## src/rtl/arbitro_memoria_dados.sv

```systemverilog
// Purpose : shares the single MemoriaDados port between the nRisc load/store path (port 0) and a loader/debug master (port 1).
// Latency : write -> EscMem + Ack one cycle after the grant; read -> LerMem for LAT_LEITURA cycles, then Ack in the following cycle.
// Backpr. : requests are sampled only while idle; the loser (or a late request) simply waits with Req held until its grant.
//
// Ports:
//   Clock, ResetN                   clock, asynchronous active-low reset
//   Req0/1, Esc0/1, End0/1, Dado0/1 request, write flag, address and write data per port
//   Ack0/1                          one-cycle completion pulse per port
//   DadoLido0/1                     read data captured per port, held until that port's next read
//   EndMemDados, DadoEscritoMem     latched address / write data towards MemoriaDados
//   EscMem, LerMem                  memory write / read enables
//   DadoLidoMem                     data returned by MemoriaDados
//   Ocupado                         high whenever a transaction is in flight

module arbitro_memoria_dados #(
    parameter int LARGURA         = 8,
    parameter int LAT_LEITURA     = 1,
    parameter int PRIORIDADE_FIXA = 0
) (
    input  logic               Clock,
    input  logic               ResetN,
    input  logic               Req0,
    input  logic               Req1,
    input  logic               Esc0,
    input  logic               Esc1,
    input  logic [LARGURA-1:0] End0,
    input  logic [LARGURA-1:0] End1,
    input  logic [LARGURA-1:0] Dado0,
    input  logic [LARGURA-1:0] Dado1,
    output logic               Ack0,
    output logic               Ack1,
    output logic [LARGURA-1:0] DadoLido0,
    output logic [LARGURA-1:0] DadoLido1,
    output logic [LARGURA-1:0] EndMemDados,
    output logic [LARGURA-1:0] DadoEscritoMem,
    output logic               EscMem,
    output logic               LerMem,
    input  logic [LARGURA-1:0] DadoLidoMem,
    output logic               Ocupado
);

    typedef enum logic [1:0] {
        OCIOSO   = 2'd0,
        ESCRITA  = 2'd1,
        LEITURA  = 2'd2,
        RESPOSTA = 2'd3
    } estado_t;

    // Counter value of the last LerMem cycle (LAT_LEITURA is 1..3, so 2 bits suffice).
    localparam logic [1:0] ULTIMA_LEITURA = 2'(LAT_LEITURA - 1);

    estado_t    estado;
    logic       ultimo;          // port granted most recently
    logic       portaAtual;      // port owning the transaction in flight
    logic [1:0] contadorLeitura;

    logic vencedor;
    logic escSel;

    // Winner selection, only meaningful while idle with at least one request.
    always_comb begin
        vencedor = 1'b0;
        if (Req0 && Req1) begin
            // Round-robin hands the tie to the port that did not win last time.
            vencedor = (PRIORIDADE_FIXA != 0) ? 1'b0 : ~ultimo;
        end else begin
            vencedor = Req1;
        end
        escSel = vencedor ? Esc1 : Esc0;
    end

    assign Ocupado = (estado != OCIOSO);

    always_ff @(posedge Clock or negedge ResetN) begin
        if (!ResetN) begin
            estado          <= OCIOSO;
            ultimo          <= 1'b1;
            portaAtual      <= 1'b0;
            contadorLeitura <= 2'd0;
            Ack0            <= 1'b0;
            Ack1            <= 1'b0;
            DadoLido0       <= '0;
            DadoLido1       <= '0;
            EndMemDados     <= '0;
            DadoEscritoMem  <= '0;
            EscMem          <= 1'b0;
            LerMem          <= 1'b0;
        end else begin
            // Strobes are single-cycle unless a state below re-asserts them.
            Ack0   <= 1'b0;
            Ack1   <= 1'b0;
            EscMem <= 1'b0;
            LerMem <= 1'b0;
            case (estado)
                OCIOSO: begin
                    if (Req0 || Req1) begin
                        portaAtual      <= vencedor;
                        ultimo          <= vencedor;
                        EndMemDados     <= vencedor ? End1 : End0;
                        DadoEscritoMem  <= vencedor ? Dado1 : Dado0;
                        contadorLeitura <= 2'd0;
                        if (escSel) begin
                            // A write completes in its only cycle, so Ack rides with EscMem.
                            estado <= ESCRITA;
                            EscMem <= 1'b1;
                            Ack0   <= ~vencedor;
                            Ack1   <= vencedor;
                        end else begin
                            estado <= LEITURA;
                            LerMem <= 1'b1;
                        end
                    end
                end
                ESCRITA: begin
                    estado <= OCIOSO;
                end
                LEITURA: begin
                    if (contadorLeitura == ULTIMA_LEITURA) begin
                        // Memory data is valid on this edge; it is held for the Ack cycle.
                        if (portaAtual) begin
                            DadoLido1 <= DadoLidoMem;
                        end else begin
                            DadoLido0 <= DadoLidoMem;
                        end
                        Ack0   <= ~portaAtual;
                        Ack1   <= portaAtual;
                        estado <= RESPOSTA;
                    end else begin
                        contadorLeitura <= contadorLeitura + 2'd1;
                        LerMem          <= 1'b1;
                    end
                end
                RESPOSTA: begin
                    estado <= OCIOSO;
                end
                default: begin
                    estado <= OCIOSO;
                end
            endcase
        end
    end

endmodule

```

## config.mk

```make
export PLATFORM = ihp-sg13g2
export DESIGN_NAME = arbitro_memoria_dados
export DESIGN_NICKNAME = d
export VERILOG_FILES = /design/src/rtl/arbitro_memoria_dados.sv
export SDC_FILE = /design/constraint.sdc
export NUM_CORES = 1
export LEC_CHECK = 0
export ABC_AREA = 1
export BUFFER_PORTS_ARGS = -buffer_cell sg13g2_buf_2
export CAP_MARGIN = 20
export CORE_MARGIN = 20
export CORE_UTILIZATION = 52
export CTS_CLUSTER_SIZE = 8
export DETAILED_ROUTE_END_ITERATION = 10
export HOLD_SLACK_MARGIN = 0.15
export PLACE_DENSITY = 0.9
export SLEW_MARGIN = 10
export SYNTH_ARGS = -nofsm -noshare
export SYNTH_HDL_FRONTEND = slang
export SYNTH_SLANG_ARGS = --single-unit
```

## constraint.sdc

```tcl
create_clock -name Clock -period 1.6 [get_ports Clock]
set_input_delay 0.16 -clock Clock [delete_from_list [all_inputs] [get_ports Clock]]
set_output_delay 0.16 -clock Clock [all_outputs]
set_load 0.1 [all_outputs]
```

==> flow_summary.ini <==
[outcome]
status = complete, no violations

[logic_synthesis]
avgSynthCellArea_um2 = 16.84
synthesis.instances = 199
ys_ff_latch = 42
synth.top_cell.area_share_pct = 61.40
synth.distinct_cells = 17
synth_nets = 245
synthesis.area_um2 = 3351
ys_top_cells_by_area = dfrbpq_1, nand3_1, nand2_1
ys_seq_area_share_pct = 61.40
yosys.area.top_type = dfrbpq_1
yosys_warnings = 1

[run]
maxCapViolCount = 0

[finish]
final_cell_mix = buf_2, nand3_1, dfrbpq_1, nand2_1, dlygate4sd3_1
drive_gt1_share_pct = 28.45
area_growth_pct = 49.11
n_fill_cell = 204
diodes = 0
layout_commonest_cell = buf_2
finish.net_count = 390

[critical_path]
critPathKind = reg -> reg
cp-start-kind = flip-flop
slowest_stage = dlygate4sd3_1
end_kind = flip-flop
slowest_delay_ns = 0.40
crit_family = buffers and inverters
path_cells = nor2_2, inv_2, nor2_2, inv_2, buf_1, nand2_1, nand3_1, dlygate4sd3_1
worstPathRequired_ns = 1.70
cp_max_fo = 8
worst-path-buf-inv = 4
cp.arrival_ns = 1.60

[sta]
fmax_mhz = 669.2
fin_crit_sh_pct = 93.40
fin_skew_ns = 0.007221
slew_viol_final = 0
finalSetupTns_ns = 0
drv_fanout = 0
rsz0062_at_grt = no
worstMarginPinSlew_ns = 0.2950
holdWs_ns = 0.1650
setup_viol = 0
hold_violations = 0
period_needed_ns = 1.494
relSlewSlack_pct = 88.23

[floorplanning]
io_pins = 83
core_um2 = 6024
num_rows = 20
dieArea_um2 = 14470
tap_cells = 0
initial_utilization_pct = 55.63
die_w_um = 120.3
die_y_um = 120.3

[clock_network]
cts_made_buffers = 9
clk_path_buf_depth = 2
cts_tree = built
root_buffer = buf_4
postCtsSetupBuffers = 0
insertion_delay_ns = 0.23
h-tree-depth = 3
path_clk_slew_ns = 0.05
cts_sinks = 42

[pwr]
ir_worst_vdd_mv = 10.50
p_leak_nw = 112.9
pwr_density_cell_nw_per_um2 = 1147
total_power_mw = 5.730

[routing]
ant_nets = 0
first_pass_iters = 4
vias = 2019
routed_wl_um = 9111
routedWlPerCell_um = 26.18
vias_per_cell = 5.802
drt_first_iter_violations = 158
drc = 0

[grt]
grt_pass1_vias = 1967
antenna_found_initial = 0
grt_pass1_wl_um = 13580
gr-total-overflow = 0
grt_max_degree = 9
grt_usage_pct = 8.728

[placed_design]
gp_congestion = 0.5524
hpwl_um = 6222
portBuffers = 82

[min_path]
hold_path.class = in -> reg
[per-stage QoR]
stage,util [%],area [µm²],setup slack (ns),cells
6_report,82.95,4997,0.1056,348
5_1_grt,82.95,4997,0.01655,348
4_1_cts,82.92,4995,0.1629,348
3_5_place_dp,69.10,4162,0.5265,292
3_3_place_gp,69.10,4162,0.5306,292
2_1_floorplan,-,3351,0.5472,199
[layout make-up]
type                       instances  area, µm²  area share [%]
sequential                        42       2058           41.18
timing repair buffer             144       1569           31.41
multi-input combinational        130       1110           22.22
clock buffer                       9      130.6           2.614
inverter                          17      96.16           1.924
clock inverter                     6      32.66          0.6536
[sequential cells by signal (all words and copies together) (netlist names)]
signal and cells:
estado 2, Ack1 1, LerMem 1, ultimo 1, contadorLeitura 2, Ack0 1, portaAtual 1, DadoLido1 8
DadoLido0 8, DadoEscritoMem 8, EscMem 1, EndMemDados 8
[cells in the mapped netlist (all sizes together)]
cell type  count
inv           17
nor2           6
a21o           1
dfrbpq        42
nand3         51
o21ai         21
a21oi          5
nand2b         1
nor2b          2
nand2         43
buf           10
[where the power goes]
part / internal (mW) / switching (mW) / total (mW)
clock: 0.218 / 0.240 / 0.458
sequential: 2.11 / 0.172 / 2.29
combinational: 0.819 / 2.17 / 2.99
[cells by family after synthesis]
| family | Yosys count | share of synthesized area [%] |
|---|---|---|
| buffers and inverters | 27 | 5.468 |
| AND/OR/NAND/NOR | 103 | 25.55 |
| AO/OA/AOI/OAI | 27 | 7.580 |
| flip-flops | 42 | 61.40 |
[worst paths after layout]
path	start	endpoint	slack (ns)	depth (start not counted)
min reg2reg	DadoLido1[6]	DadoLido1[6]	0.30	2
min in group asynchronous	ResetN	EndMemDados[1]	0.52	2
max in group asynchronous	ResetN	DadoLido1[1]	0.61	4
max reg2reg	estado[1]	EndMemDados[7]	0.11	8
min	Dado1[1]	DadoEscritoMem[1]	0.16	3
max	estado[1]	EndMemDados[7]	0.11	8
[what timing repair did]
action / CTS / global route
gates resized for setup: 0 / 1
hold endpoints to repair: 33 / 0
hold buffers: 41 / 0
endpoints found under the setup margin: 0 / 1
[routing by layer]
metal / vias up / GRT usage [%] / wire length [µm]
Metal1: 988 / - / -
Metal2: 950 / 24.72 / 5097
Metal3: 81 / 11.45 / 3561
Metal4: 0 / 0.5688 / 451
Metal5: - / 0 / 0
[tightest hold or removal path, cell delays in order]
cell and delay [ns]:
buf_2 0.06, nand3_1 0.04, nand3_1 0.09
Note: power is estimated with default switching activity, not from simulation.
